[src/rtl/mem_fill_pkg.sv]
// Shared types and derived-constant helpers for the block-fill memory arbiter.
package mem_fill_pkg;

  typedef enum logic [1:0] {
    IDLE,
    ISSUE,
    XFER,
    RESP
  } state_e;

  function automatic int unsigned calc_words(input int unsigned block_size,
                                             input int unsigned bus_width);
    return block_size / bus_width;
  endfunction

  function automatic int unsigned calc_offset_bits(input int unsigned block_size);
    return $clog2(block_size / 8);
  endfunction

  function automatic int unsigned calc_wshift(input int unsigned bus_width);
    return $clog2(bus_width / 8);
  endfunction

  function automatic int unsigned calc_cnt_width(input int unsigned words);
    return $clog2(words + 1);
  endfunction

  function automatic int unsigned calc_idx_width(input int unsigned n);
    return (n > 1) ? $clog2(n) : 1;
  endfunction

endpackage

[src/rtl/mem_fill_arbiter_rr_arbiter.sv]
// Combinational round-robin picker: first requester above the last grant, with wrap.
module rr_arbiter
  import mem_fill_pkg::*;
#(
  parameter int unsigned NUM_PORTS = 2,
  localparam int unsigned IDX_W = calc_idx_width(NUM_PORTS)
) (
  input  logic [NUM_PORTS-1:0] req_i,
  input  logic [IDX_W-1:0]     last_i,
  output logic [NUM_PORTS-1:0] grant_o,
  output logic [IDX_W-1:0]     idx_o
);

  logic found;

  // Constant-index double loop keeps every select static.
  always_comb begin
    grant_o = '0;
    idx_o   = '0;
    found   = 1'b0;
    for (int unsigned k = 1; k <= NUM_PORTS; k++) begin
      for (int unsigned q = 0; q < NUM_PORTS; q++) begin
        if (!found && req_i[q] && ((32'(last_i) + k) % NUM_PORTS == q)) begin
          grant_o[q] = 1'b1;
          idx_o      = IDX_W'(q);
          found      = 1'b1;
        end
      end
    end
  end

endmodule

[src/rtl/mem_fill_arbiter.sv]
// Round-robin block requester arbiter moving one cacheline per transaction
// over a narrow external word bus.
module mem_fill_arbiter
  import mem_fill_pkg::*;
#(
  parameter int unsigned NUM_PORTS      = 2,
  parameter int unsigned ADDR_WIDTH     = 64,
  parameter int unsigned MEM_ADDR_WIDTH = 16,
  parameter int unsigned BUS_WIDTH      = 32,
  parameter int unsigned BLOCK_SIZE     = 256
) (
  input  logic                            clock_i,
  input  logic                            reset_i,
  input  logic [NUM_PORTS-1:0]            reqValid_i,
  input  logic [NUM_PORTS*ADDR_WIDTH-1:0] reqAddress_i,
  input  logic [NUM_PORTS-1:0]            reqIsWrite_i,
  input  logic [NUM_PORTS*BLOCK_SIZE-1:0] reqBlock_i,
  output logic [NUM_PORTS-1:0]            reqReady_o,
  input  logic                            flush_i,
  output logic [NUM_PORTS-1:0]            respValid_o,
  output logic [ADDR_WIDTH-1:0]           respAddress_o,
  output logic [BLOCK_SIZE-1:0]           respBlock_o,
  output logic                            busy_o,
  output logic                            memRequest_o,
  output logic                            memIsWrite_o,
  output logic [MEM_ADDR_WIDTH-1:0]       memAddress_o,
  output logic [BUS_WIDTH-1:0]            memData_o,
  input  logic [BUS_WIDTH-1:0]            memData_i,
  input  logic                            memValid_i
);

  localparam int unsigned WORDS       = calc_words(BLOCK_SIZE, BUS_WIDTH);
  localparam int unsigned OFFSET_BITS = calc_offset_bits(BLOCK_SIZE);
  localparam int unsigned WSHIFT      = calc_wshift(BUS_WIDTH);
  localparam int unsigned CNT_W       = calc_cnt_width(WORDS);
  localparam int unsigned IDX_W       = calc_idx_width(NUM_PORTS);
  localparam logic [ADDR_WIDTH-1:0] OFFSET_MASK = ADDR_WIDTH'((64'd1 << OFFSET_BITS) - 64'd1);

  state_e                    state_q;
  logic [IDX_W-1:0]          port_q;
  logic [IDX_W-1:0]          lastGrant_q;
  logic [ADDR_WIDTH-1:0]     addr_q;
  logic                      isWrite_q;
  logic [BLOCK_SIZE-1:0]     block_q;
  logic [MEM_ADDR_WIDTH-1:0] base_q;
  logic [CNT_W-1:0]          cnt_q;
  logic                      discard_q;

  logic [NUM_PORTS-1:0]      grant_d;
  logic [IDX_W-1:0]          grantIdx_d;
  logic                      accept_d;
  logic                      readFlush_d;
  logic                      lastWord_d;
  logic [ADDR_WIDTH-1:0]     selAddr_d;
  logic [ADDR_WIDTH-1:0]     alignedAddr_d;
  logic [BLOCK_SIZE-1:0]     selBlock_d;
  logic                      selWrite_d;
  logic [BUS_WIDTH-1:0]      inWord_d;

  rr_arbiter #(
    .NUM_PORTS(NUM_PORTS)
  ) u_rr_arbiter (
    .req_i  (reqValid_i),
    .last_i (lastGrant_q),
    .grant_o(grant_d),
    .idx_o  (grantIdx_d)
  );

  always_comb begin
    selAddr_d  = '0;
    selBlock_d = '0;
    selWrite_d = 1'b0;
    for (int unsigned p = 0; p < NUM_PORTS; p++) begin
      if (grant_d[p]) begin
        selAddr_d  = reqAddress_i[p*ADDR_WIDTH +: ADDR_WIDTH];
        selBlock_d = reqBlock_i[p*BLOCK_SIZE +: BLOCK_SIZE];
        selWrite_d = reqIsWrite_i[p];
      end
    end
  end

  assign alignedAddr_d = selAddr_d & ~OFFSET_MASK;
  assign accept_d      = (state_q == IDLE) && !reset_i && !flush_i && (|reqValid_i);
  assign readFlush_d   = flush_i && !isWrite_q;
  assign lastWord_d    = (cnt_q == CNT_W'(WORDS - 1));
  // Writes rotate the latched block so the outgoing word is always on top and the
  // original block is restored after WORDS beats; reads shift the incoming word in.
  assign inWord_d      = isWrite_q ? block_q[BLOCK_SIZE-1 -: BUS_WIDTH] : memData_i;

  always_ff @(posedge clock_i) begin
    if (reset_i) begin
      state_q     <= IDLE;
      port_q      <= '0;
      lastGrant_q <= IDX_W'(NUM_PORTS - 1);
      addr_q      <= '0;
      isWrite_q   <= 1'b0;
      block_q     <= '0;
      base_q      <= '0;
      cnt_q       <= '0;
      discard_q   <= 1'b0;
    end else begin
      case (state_q)
        IDLE: begin
          if (accept_d) begin
            port_q    <= grantIdx_d;
            addr_q    <= alignedAddr_d;
            isWrite_q <= selWrite_d;
            block_q   <= selBlock_d;
            base_q    <= MEM_ADDR_WIDTH'(alignedAddr_d >> WSHIFT);
            cnt_q     <= '0;
            discard_q <= 1'b0;
            state_q   <= ISSUE;
          end
        end
        ISSUE: begin
          if (readFlush_d) discard_q <= 1'b1;
          state_q <= XFER;
        end
        XFER: begin
          if (readFlush_d) discard_q <= 1'b1;
          if (memValid_i) begin
            block_q <= (block_q << BUS_WIDTH) | BLOCK_SIZE'(inWord_d);
            cnt_q   <= cnt_q + CNT_W'(1);
            if (lastWord_d) state_q <= RESP;
          end
        end
        RESP: begin
          lastGrant_q <= port_q;
          state_q     <= IDLE;
        end
        default: state_q <= IDLE;
      endcase
    end
  end

  assign reqReady_o    = accept_d ? grant_d : '0;
  assign busy_o        = (state_q != IDLE);
  assign memRequest_o  = (state_q == ISSUE);
  assign memIsWrite_o  = ((state_q == ISSUE) || (state_q == XFER)) && isWrite_q;
  assign memAddress_o  = ((state_q == ISSUE) || (state_q == XFER))
                         ? base_q + MEM_ADDR_WIDTH'(cnt_q) : '0;
  assign memData_o     = ((state_q == XFER) && isWrite_q) ? block_q[BLOCK_SIZE-1 -: BUS_WIDTH] : '0;
  assign respValid_o   = ((state_q == RESP) && !discard_q && !readFlush_d)
                         ? (NUM_PORTS'(1) << port_q) : '0;
  assign respAddress_o = (state_q == RESP) ? addr_q : '0;
  assign respBlock_o   = (state_q == RESP) ? block_q : '0;

endmodule

[config.mk]
export PLATFORM = asap7
export DESIGN_NAME = mem_fill_arbiter
export DESIGN_NICKNAME = d
export VERILOG_FILES = /design/src/rtl/mem_fill_pkg.sv /design/src/rtl/mem_fill_arbiter_rr_arbiter.sv /design/src/rtl/mem_fill_arbiter.sv
export SDC_FILE = /design/constraint.sdc
export NUM_CORES = 1
export LEC_CHECK = 0
export ABC_AREA = 1
export BUFFER_PORTS_ARGS = -buffer_cell BUFx2_ASAP7_75t_R
export CELL_PAD_IN_SITES_DETAIL_PLACEMENT = 2
export CELL_PAD_IN_SITES_GLOBAL_PLACEMENT = 2
export CORE_MARGIN = 1.2
export CORE_UTILIZATION = 30
export CORNER = BC
export CTS_BUF_LIST = BUFx8_ASAP7_75t_R
export DETAILED_ROUTE_END_ITERATION = 7
export PLACE_DENSITY_LB_ADDON = 0.25
export SYNTH_ARGS = -nofsm -noshare
export SYNTH_HDL_FRONTEND = slang
export SYNTH_HIERARCHICAL = 1
export SYNTH_MINIMUM_KEEP_SIZE = 0
export SYNTH_SLANG_ARGS = --single-unit
[constraint.sdc]
# times in ps, capacitances in fF
create_clock -name clock_i -period 260 [get_ports clock_i]
set_input_delay 0 -clock clock_i [delete_from_list [all_inputs] [get_ports clock_i]]
set_output_delay 0 -clock clock_i [all_outputs]
set_load 2 [all_outputs]
==> results of run 1 <==
[flip-flops by register name, summed over array words and instances, names as in the netlist]
signal / count
block_q: 256
port_q: 1
lastGrant_q: 1
cnt_q: 4
addr_q: 59
isWrite_q: 1
state_q: 2
discard_q: 1
[repair_timing]
| action | CTS | global route |
|---|---|---|
| setup buffers | 2 | 10 |
| pin swaps | 1 | 20 |
| endpoints found under the hold margin | 324 | 321 |
| hold buffers | 917 | 1104 |
| gates resized for setup | 6 | 30 |
| endpoints found under the setup margin | 151 | 219 |
| gates cloned | 0 | 2 |
[power by group]
group          switching (mW)  internal, mW
Combinational            1.72          1.48
Clock                   0.848         0.922
Sequential              0.124          2.14
[final cells by class]
class                           instances  area (um2)  area share
Inverter                              389       17.19     0.02881
Tie cell                                5      0.2187   0.0003665
Tap cell                              318       9.273     0.01554
Clock inverter                         22       1.123    0.001881
Sequential cell                       325       94.78      0.1588
Clock buffer                           52       9.098     0.01525
Multi-Input combinational cell       2304       225.4      0.3777
Timing Repair Buffer                 3199       239.7      0.4016
[Yosys cell counts (2+ instances only)]
cell type / n
OA21x2: 36
BUFx2: 253
DFFHQNx1: 325
OAI21x1: 287
BUFx6f: 14
BUFx4f: 15
NAND3x1: 8
AO22x1: 61
INVx2: 5
BUFx3: 29
AND3x1: 266
NOR2x1: 43
AO21x1: 481
INVx1: 383
AOI21x1: 335
NAND2x1: 453
AND2x2: 328
XOR2x2: 2
[layout by cell type, fill, tap and decap left out, types with 53 or more instances in the layout]
cell	instances
AND2x2	307
DFFHQNx1	324
AND3x1	266
AO21x1	481
BUFx8	53
AOI21x1	335
OAI21x1	287
AO22x1	61
BUFx2	3059
NAND2x1	451
BUFx3	86
INVx1	396
[kinds of logic after synthesis]
group | count (synthesis) | share of synthesized area
compound gates | 1200 | 0.3499
simple gates | 1102 | 0.2692
buf+inv | 703 | 0.1174
flops | 325 | 0.2625
xor+xnor | 2 | 0.0008886
other cells | 1 | 0.0001212
[per-layer routing]
metal	global-route usage	vias to the layer above
M3	0.3190	4181
M4	0.07353	1151
M6	0	10
M2	0.3253	27374
M1	-	16722
M5	0.06036	24
M7	0	-
[critical path, cell delays in order, from the launching register on]
cell and delay (ps):
DFFHQNx1 38, INVx1 18, AOI21x1 18, BUFx6f 24
BUFx6f 26, AO21x1 42, OAI21x1 11, BUFx2 17
AOI21x1 10, BUFx2 18
[stage by stage]
stage          hold slack (ps)  setup slack, ps  setup TNS (ps)
3_3_place_gp             27.56            36.23               0
3_5_place_dp             26.18            36.11               0
2_1_floorplan            11.13            49.44               0
6_report                -11.07           -30.19           -1492
4_1_cts                 -45.08           0.3431               0
5_1_grt                 -16.12           -25.80           -1761
[worst paths after layout]
path,startpoint,to,slack [ps],cells after the start
worst min-delay path,memData_i[0],block_q[0],-11,5
worst max register to register,lastGrant_q,block_q[154],-30,9
worst min register to register,port_q,port_q,45,1
worst max-delay path,lastGrant_q,block_q[154],-30,9
==> flow_summary.yaml, run 1 <==
routing:
  highest-signal-layer: "M7"
  viasPerCell: 7.478
  vias: 49462
  ant_nets: 0
  drtPass1Iterations: 4
  wl_per_cell_um: 4.033
  routed_wirelength_um: 26670
  wl_m3_um: 13530
  drc: 0
  drt-initial-drc-count: 724
  wl_m2_um: 8058
  wl_m4_um: 3026
logic_synthesis:
  ys_ff_latch: 325
  ys.flop_type: "DFFHQNx1"
  synth_top_area_frac: 0.2625
  synth_top_area_cell: "DFFHQNx1"
  ys_types: 27
  syn_inst: 3333
  synth_area_um2: 361.0
  yosysSeqAreaShare: 0.2625
  syn_avg_cell_area_um2: 0.1083
  synthTopCellsByArea: "DFFHQNx1 26%, AO21x1 12%, NAND2x1 11%, AOI21x1 11%, OAI21x1 9.3%"
  yosys_warnings: 33
  async_flop_share: 0
worst_setup_path:
  crit_fanout: 62
  start_kind: "flop"
  required_ps: 323
  crit_type: "flop to flop"
  endpoint_kind: "flop"
  cp_data_arrival_time_ps: 353
placement:
  dpl.hpwl_um: 13960
  numPortBuffers: 1039
  place_congestion: 0.6137
  dp_cells: 4505
  dpl_cell_area_um2: 435.8
layout:
  fin_util: 0.5027
  design_area_um2: 596.7
  drive_above_1_share: 0.5785
  area_growth_pct: 65.30
  num-fill-cells: 9137
  fin_cells: 6614
  diodes: 0
  finalNetCount: 6948
clock_network:
  insertion_delay_ps: 69
  cts_tree: "built"
  cts.htree.levels: 2
  cts_inserted_buffers: 44
  path_clk_slew_ps: 14
  max-clock-path-buffers: 3
  root_buffer: "BUFx8"
  cts.sinks: 325
timing:
  fin_skew_ps: 6.430
  fin_ws_ps: -30.19
  slew_viol_final: 0
  slew_headroom: 0.4204
  rsz0062_at_grt: "yes"
  period_needed_ps: 290.2
  setup_viol: 194
  finalHoldViolations: 53
  max_freq_ghz: 3.446
  worst_pin_slew_ps: 185.5
  whs_ps: -11.07
  final.period_utilization: 1.116
power:
  irDropWorstVdd_mv: 4.169
  p_per_area_nw_per_um2: 12120
  total_power_mw: 7.233
  cellLeakagePower_nw: 401.9
floorplanning:
  die_h_um: 37.09
  ios: 1055
  coreArea_um2: 1187
  die_area_um2: 1376
  die_w_um: 37.09
  rows: 127
  start_util: 0.3041
grt:
  grt_pass1_wl_um: 26200
  first_global_vias: 38140
  grt_max_degree: 71
  grtUsageTotal: 0.1593
  overflow: 0
job:
  drv_cap: 0
worst_hold_path:
  hp-class: "input pin to flop"
outcome:
  violations: "negative hold slack, negative setup slack"
  outcome: "complete, but fails checks"
(Power assumes the default switching activity.)
==> run 2: changes to the inputs <==
Settings changed: ABC_AREA 1 to 0, CORE_AREA set to 1 1 35.4 35.6, CORE_MARGIN 1.2 to not set, CORE_UTILIZATION 30 to not set, DIE_AREA set to 0 0 36.4 36.6.
Clock period 260 ps to 290 ps, I/O delays scaled along.
==> run 2 against run 1 <==
The run still ends with negative hold slack, negative setup slack unresolved. Sequential share of layout area is 2.5 points higher. Setup slack worse by 3.7 ps. Combinational power is 50% lower. Synthesized cell count is 26% lower. Clock power is 7% lower. Largest cell class unchanged.
==> flow_summary.yaml, run 2 <==
logic_synthesis:
  syn_avg_cell_area_um2: 0.1261
  ys.flop_type: "DFFHQNx1"
  ys_types: 29
  synth_area_um2: 312.2
  yosys_warnings: 33
  synth_top_area_cell: "DFFHQNx1"
  ys_top_cells_by_count: "514 x NOR2x1, 325 x DFFHQNx1, 315 x AO221x1"
  synth_most_common_cell: "NOR2x1"
  ys_ff_latch: 325
  syn_inst: 2475
  yosysSeqAreaShare: 0.3036
  synth_top_area_frac: 0.3036
  async_flop_share: 0
  synthTopCellsByArea: "DFFHQNx1 30%, AO221x1 15%, NOR2x1 14%, OAI21x1 8.5%, AO32x1 8.4%"
worst_setup_path:
  r2r_cells: 11
  crit_type: "flop to flop"
  r2r-start: "lastGrant_q"
  r2r_slack_ps: -34
  cp_data_arrival_time_ps: 388
  start_kind: "flop"
  required_ps: 354
  cp-endpoint: "block_q[31]"
  rr_endpoint: "block_q[31]"
  endpoint_kind: "flop"
  crit_fanout: 90
  cp-startpoint: "lastGrant_q"
timing:
  finalHoldViolations: 92
  slew_headroom: 0.2278
  worst_pin_slew_ps: 247.1
  max_freq_ghz: 3.087
  fin_skew_ps: 6.057
  fin_ws_ps: -33.93
  slew_viol_final: 0
  setup_viol: 146
  final.period_utilization: 1.117
  period_needed_ps: 323.9
  whs_ps: -20.89
power:
  irDropWorstVdd_mv: 3.853
  cellLeakagePower_nw: 307.5
  p_per_area_nw_per_um2: 10140
  total_power_mw: 5.220
grt:
  first_global_vias: 34173
  grt_pass1_wl_um: 23580
  grtUsageTotal: 0.1494
  grt_max_degree: 91
  overflow: 0
layout:
  largest_reg_flops: 256
  mostFrequentLayoutCell: "BUFx2"
  largestRegisters: "block_q x256, addr_q x59, cnt_q x4"
  finalNetCount: 5632
  design_area_um2: 514.9
  drive_above_1_share: 0.6121
  diodes: 0
  area_growth_pct: 64.93
  mostFrequentLayoutCells: "2661 x BUFx2, 514 x NOR2x1, 324 x DFFHQNx1"
  regMostFlops: "block_q"
clock_network:
  cts_inserted_buffers: 45
  cts.htree.levels: 2
  root_buffer: "BUFx8"
  cts.sinks: 325
  insertion_delay_ps: 70
  path_clk_slew_ps: 12
  cts_tree: "built"
  max-clock-path-buffers: 3
floorplanning:
  rows: 127
  die_w_um: 36.40
  coreArea_um2: 1178
  ios: 1055
  die_area_um2: 1332
  die_h_um: 36.60
  start_util: 0.2651
routing:
  vias: 41876
  routed_wirelength_um: 21720
  drt-initial-drc-count: 1307
  wl_m2_um: 6539
  drc: 0
  viasPerCell: 7.900
  wl_m4_um: 2590
  ant_nets: 0
  drtPass1Iterations: 6
  wl_m3_um: 10900
  wl_per_cell_um: 4.096
placement:
  dpl.hpwl_um: 12760
  dpl_cell_area_um2: 383.7
  numPortBuffers: 1039
  place_congestion: 0.6178
outcome:
  outcome: "complete, but fails checks"
  violations: "negative hold slack, negative setup slack"
worst_hold_path:
  hp-class: "input pin to flop"
job:
  drv_cap: 0
-- run 2: cell types whose count changed in the layout (fill, tap and decap cells not counted), moves of 59 or more --
cell     change
AO22x1      -61
AND3x1     -254
NAND2x1    -342
AO32x1     +225
OA211x2     +65
OAI21x1     -59
AOI21x1    -302
AO21x1     -478
AO221x1    +315
INVx1      -314
AND2x2     -233
NOR2x1     +475
BUFx2      -398
-- run 2: cells by family after synthesis --
family                 Yosys count  share of synthesized area
AND/OR/NAND/NOR                834                     0.2361
AO/OA/AOI/OAI                  907                     0.3667
XOR/XNOR                         5                   0.002569
other                            1                  0.0001401
buffers and inverters          403                    0.09093
flip-flops                     325                     0.3036
-- run 2: layout make-up --
cell class,count,area [um2]
fillers,8193,662.7
repair buffers,2756,206.7
multi-input cells,1746,189.5
flip-flops and latches,325,94.78
clock buffers,57,9.973
well taps,318,9.273
inverters,73,3.266
clock inverters,21,1.196
tie cells,5,0.2187
-- run 2: what timing repair did --
action	CTS	global route
cloned	0	3
pin swaps	0	13
gates resized for setup	7	15
setup buffers	0	1
hold endpoints to repair	321	320
endpoints found under the setup margin	2	193
hold buffers	738	885
-- run 2: worst min-delay path by stage --
stage | from | endpoint | slack, ps | cells after the start
final | reqBlock_i[19] | block_q[19] | -21 | 5
after global routing | reqBlock_i[19] | block_q[19] | -26 | 5
after CTS | reqBlock_i[480] | block_q[224] | -43 | 3
after detailed placement | reqBlock_i[238] | block_q[238] | 36 | 3
after global placement | reqBlock_i[144] | block_q[144] | 35 | 3
after floorplan | memValid_i | cnt_q[1] | 16 | 2
-- run 2: where the power goes --
group | internal, mW | leakage [nW] | switching (mW) | total [mW]
registers | 1.82 | 53.3 | 0.132 | 1.95
logic | 0.892 | 245 | 0.722 | 1.61
clock network | 0.905 | 9.33 | 0.747 | 1.65
total | 3.62 | 308 | 1.60 | 5.22
-- run 2: worst max-delay path: stages (launching register included) --
cell and delay, ps:
DFFHQNx1 40, INVx1 13, AOI21x1 13, BUFx6f 18, BUFx6f 31, NAND2x1 37
BUFx2 20, OA21x2 16, BUFx2 15, AO221x1 18, BUFx2 14, AOI21x1 7
-- run 2: stage by stage --
stage	instances	util	TNS (ps)	setup slack (ps)
6_report	5301	0.4372	-1479	-33.93
4_1_cts	4412	0.3811	0	1.474
5_1_grt	5301	0.4372	-2865	-48.73
3_3_place_gp	3596	0.3258	0	27.38
2_1_floorplan	2479	-	0	72.42
3_5_place_dp	3596	0.3258	0	24.98
-- run 2: layer usage --
| layer | up-vias | global-route usage | share of wire |
|---|---|---|---|
| M3 | 4090 | 0.2973 | 0.50 |
| M1 | 14198 | - | - |
| M7 | - | 0 | 0.0010 |
| M6 | 10 | 0 | 0.000046 |
| M5 | 18 | 0.06282 | 0.077 |
| M2 | 22523 | 0.3050 | 0.30 |
| M4 | 1037 | 0.06680 | 0.12 |
==> run 3: changes to the inputs <==
Clock period 290 ps to 300 ps, I/O delays scaled along.
==> run 3 against run 2 <==
The flow finishes with violations (negative hold slack, max-slew violations, negative setup slack). Clock skew decreased by 0.43 ps. Die area unchanged. Combinational power decreased by 5%. Sequential share of layout area increased by 0.20 points. Highest routed layer is now M6.
==> flow_summary.yaml, run 3 (synthesis gave the netlist of run 2 again) <==
outcome:
  outcome: "complete, but fails checks"
  violations: "negative hold slack, max-slew violations, negative setup slack"
floorplanning:
  die_area_um2: 1332
  rows: 127
  coreArea_um2: 1178
  start_util: 0.2651
  ios: 1055
  die_h_um: 36.60
  die_w_um: 36.40
routing:
  drt-initial-drc-count: 1294
  wl_per_cell_um: 3.983
  drtPass1Iterations: 7
  ant_nets: 0
  wl_m4_um: 2429
  wl_m3_um: 10520
  viasPerCell: 7.853
  drc: 0
  wl_m2_um: 6450
  routed_wirelength_um: 21010
  vias: 41418
worst_setup_path:
  crit_fanout: 43
  r2r_slack_ps: 0.7
  worstPathCellList: "BUFx8, OR2x6, BUFx10, NOR2x1, BUFx2"
  start_kind: "flop"
  rr_endpoint: "block_q[105]"
  endpoint_kind: "primary output"
  cp_data_arrival_time_ps: 305
  r2r_cells: 7
  r2r-start: "state_q[0]"
  path_delay_family: "buffers and inverters"
  required_ps: 300
  critical_path.max_stage_delay_ps: 42
  cp_slowest_cell: "DFFHQNx1"
  crit_type: "flop to primary output"
  path_buf_inv: 3
timing:
  rsz0062_at_grt: "yes"
  fin_ws_ps: -4.620
  setup_viol: 6
  fin_skew_ps: 5.630
  finalHoldViolations: 77
  slew_headroom: -0.1941
  worst_pin_slew_ps: 382.1
  max_freq_ghz: 3.283
  whs_ps: -6.308
  final.period_utilization: 1.015
  period_needed_ps: 304.6
  slew_viol_final: 38
clock_network:
  cts.sinks: 325
  cts_inserted_buffers: 43
  max-clock-path-buffers: 3
  cts.htree.levels: 2
  insertion_delay_ps: 69
  root_buffer: "BUFx8"
  path_clk_slew_ps: 13
  cts_setup_buffers: 0
  cts_tree: "built"
layout:
  diodes: 0
  mostFrequentLayoutCells: "2651 x BUFx2, 514 x NOR2x1, 324 x DFFHQNx1"
  fin_util: 0.4325
  largest_reg_flops: 256
  largestRegisters: "block_q x256, addr_q x59, cnt_q x4"
  drive_above_1_share: 0.6098
  mostFrequentLayoutCell: "BUFx2"
  finalNetCount: 5609
  regMostFlops: "block_q"
  area_growth_pct: 63.15
grt:
  grt_util_m4: 0.06254
  grt_pass1_wl_um: 23500
  grtUsageTotal: 0.1485
  top_usage_layer: "M2"
  first_global_vias: 34053
  overflow: 0
  m3_usage: 0.2992
  use_m2: 0.3027
  grt_max_degree: 107
worst_hold_path:
  worstHoldStart: "reqBlock_i[439]"
  hp-class: "input pin to flop"
  min_to: "block_q[183]"
  holdPathStages: 5
power:
  sw_frac_of_total: 0.3101
  p_per_area_nw_per_um2: 9559
  pwr-share-comb: 0.313
  switching_power_mw: 1.510
  power.internal_mw: 3.359
  clock_power_share: 0.300
  irDropWorstVdd_mv: 4.196
  seqPwrFrac: 0.387
  cellLeakagePower_nw: 301.1
placement:
  numPortBuffers: 1039
  place_congestion: 0.6240
  post-place-ws_ps: 44.80
  dpl.hpwl_um: 12630
job:
  drv_cap: 0
==> run 3: cell count changes in the layout (fill, tap and decap cells not counted), moves of 2 or more <==
| cell | previous run | this run |
|---|---|---|
| BUFx4f | 0 | 2 |
| BUFx24 | 3 | 0 |
| BUFx6f | 33 | 28 |
| INVx2 | 7 | 9 |
| BUFx12f | 2 | 0 |
| BUFx2 | 2661 | 2651 |
| BUFx8 | 59 | 51 |
| BUFx16f | 3 | 0 |
==> run 3: layer usage <==
metal	vias up	share of wire
M7	-	0
M6	0	0.000048
M5	6	0.076
M4	1010	0.12
M3	3850	0.50
M2	22404	0.31
M1	14148	-
==> run 3: layout make-up <==
class | count | area, um2
inverters | 73 | 3.266
repair buffers | 2735 | 202.6
tie cells | 5 | 0.2187
clock buffers | 49 | 8.573
well taps | 318 | 9.273
clock inverters | 23 | 1.225
multi-input cells | 1746 | 189.4
flip-flops and latches | 325 | 94.78
fillers | 8224 | 668.3
==> run 3: worst min-delay path: cells and delay by family <==
family | cells | cell delay (ps)
buffers and inverters | 3 | 37
AOI/OAI and AO/OA | 2 | 37
==> run 3: how the worst max path moves through the flow <==
stage           startpoint                to  slack [ps]  cells past startpoint
2_1_floorplan  lastGrant_q        addr_q[61]          82                     10
3_3_place_gp    state_q[1]      block_q[116]          47                      5
3_5_place_dp    state_q[1]       block_q[88]          45                      5
4_1_cts         state_q[0]     reqReady_o[0]         0.8                      5
5_1_grt         state_q[0]  respBlock_o[105]         -11                      5
6_report        state_q[0]  respBlock_o[105]          -5                      5
==> run 3: metrics by stage <==
stage / total power [mW] / setup TNS (ps) / hold WS (ps) / cell area (um2) / instances
floorplan: 2.526 / 0 / 15.95 / 312.4 / 2479
global placement: 2.847 / 0 / 35.44 / 381.8 / 3589
detailed placement: 2.857 / 0 / 35.50 / 381.8 / 3589
CTS: 4.495 / 0 / -39.00 / 445.1 / 4394
global route: 4.958 / -216.2 / -12.21 / 509.4 / 5274
finish: 4.869 / -15.47 / -6.308 / 509.4 / 5274
==> run 3: what timing repair did <==
action / CTS / global route
resized for setup: 0 / 6
endpoints found under the hold margin: 323 / 312
endpoints found under the setup margin: 0 / 40
hold buffers: 733 / 880
==> run 3: power by group through the flow <==
stage	Combinational (mW)	Clock, mW	Sequential, mW
global placement	0.921	0	1.93
floorplan	0.635	0	1.89
finish	1.53	1.46	1.88
detailed placement	0.930	0	1.93
CTS	1.18	1.44	1.88
global route	1.56	1.51	1.89
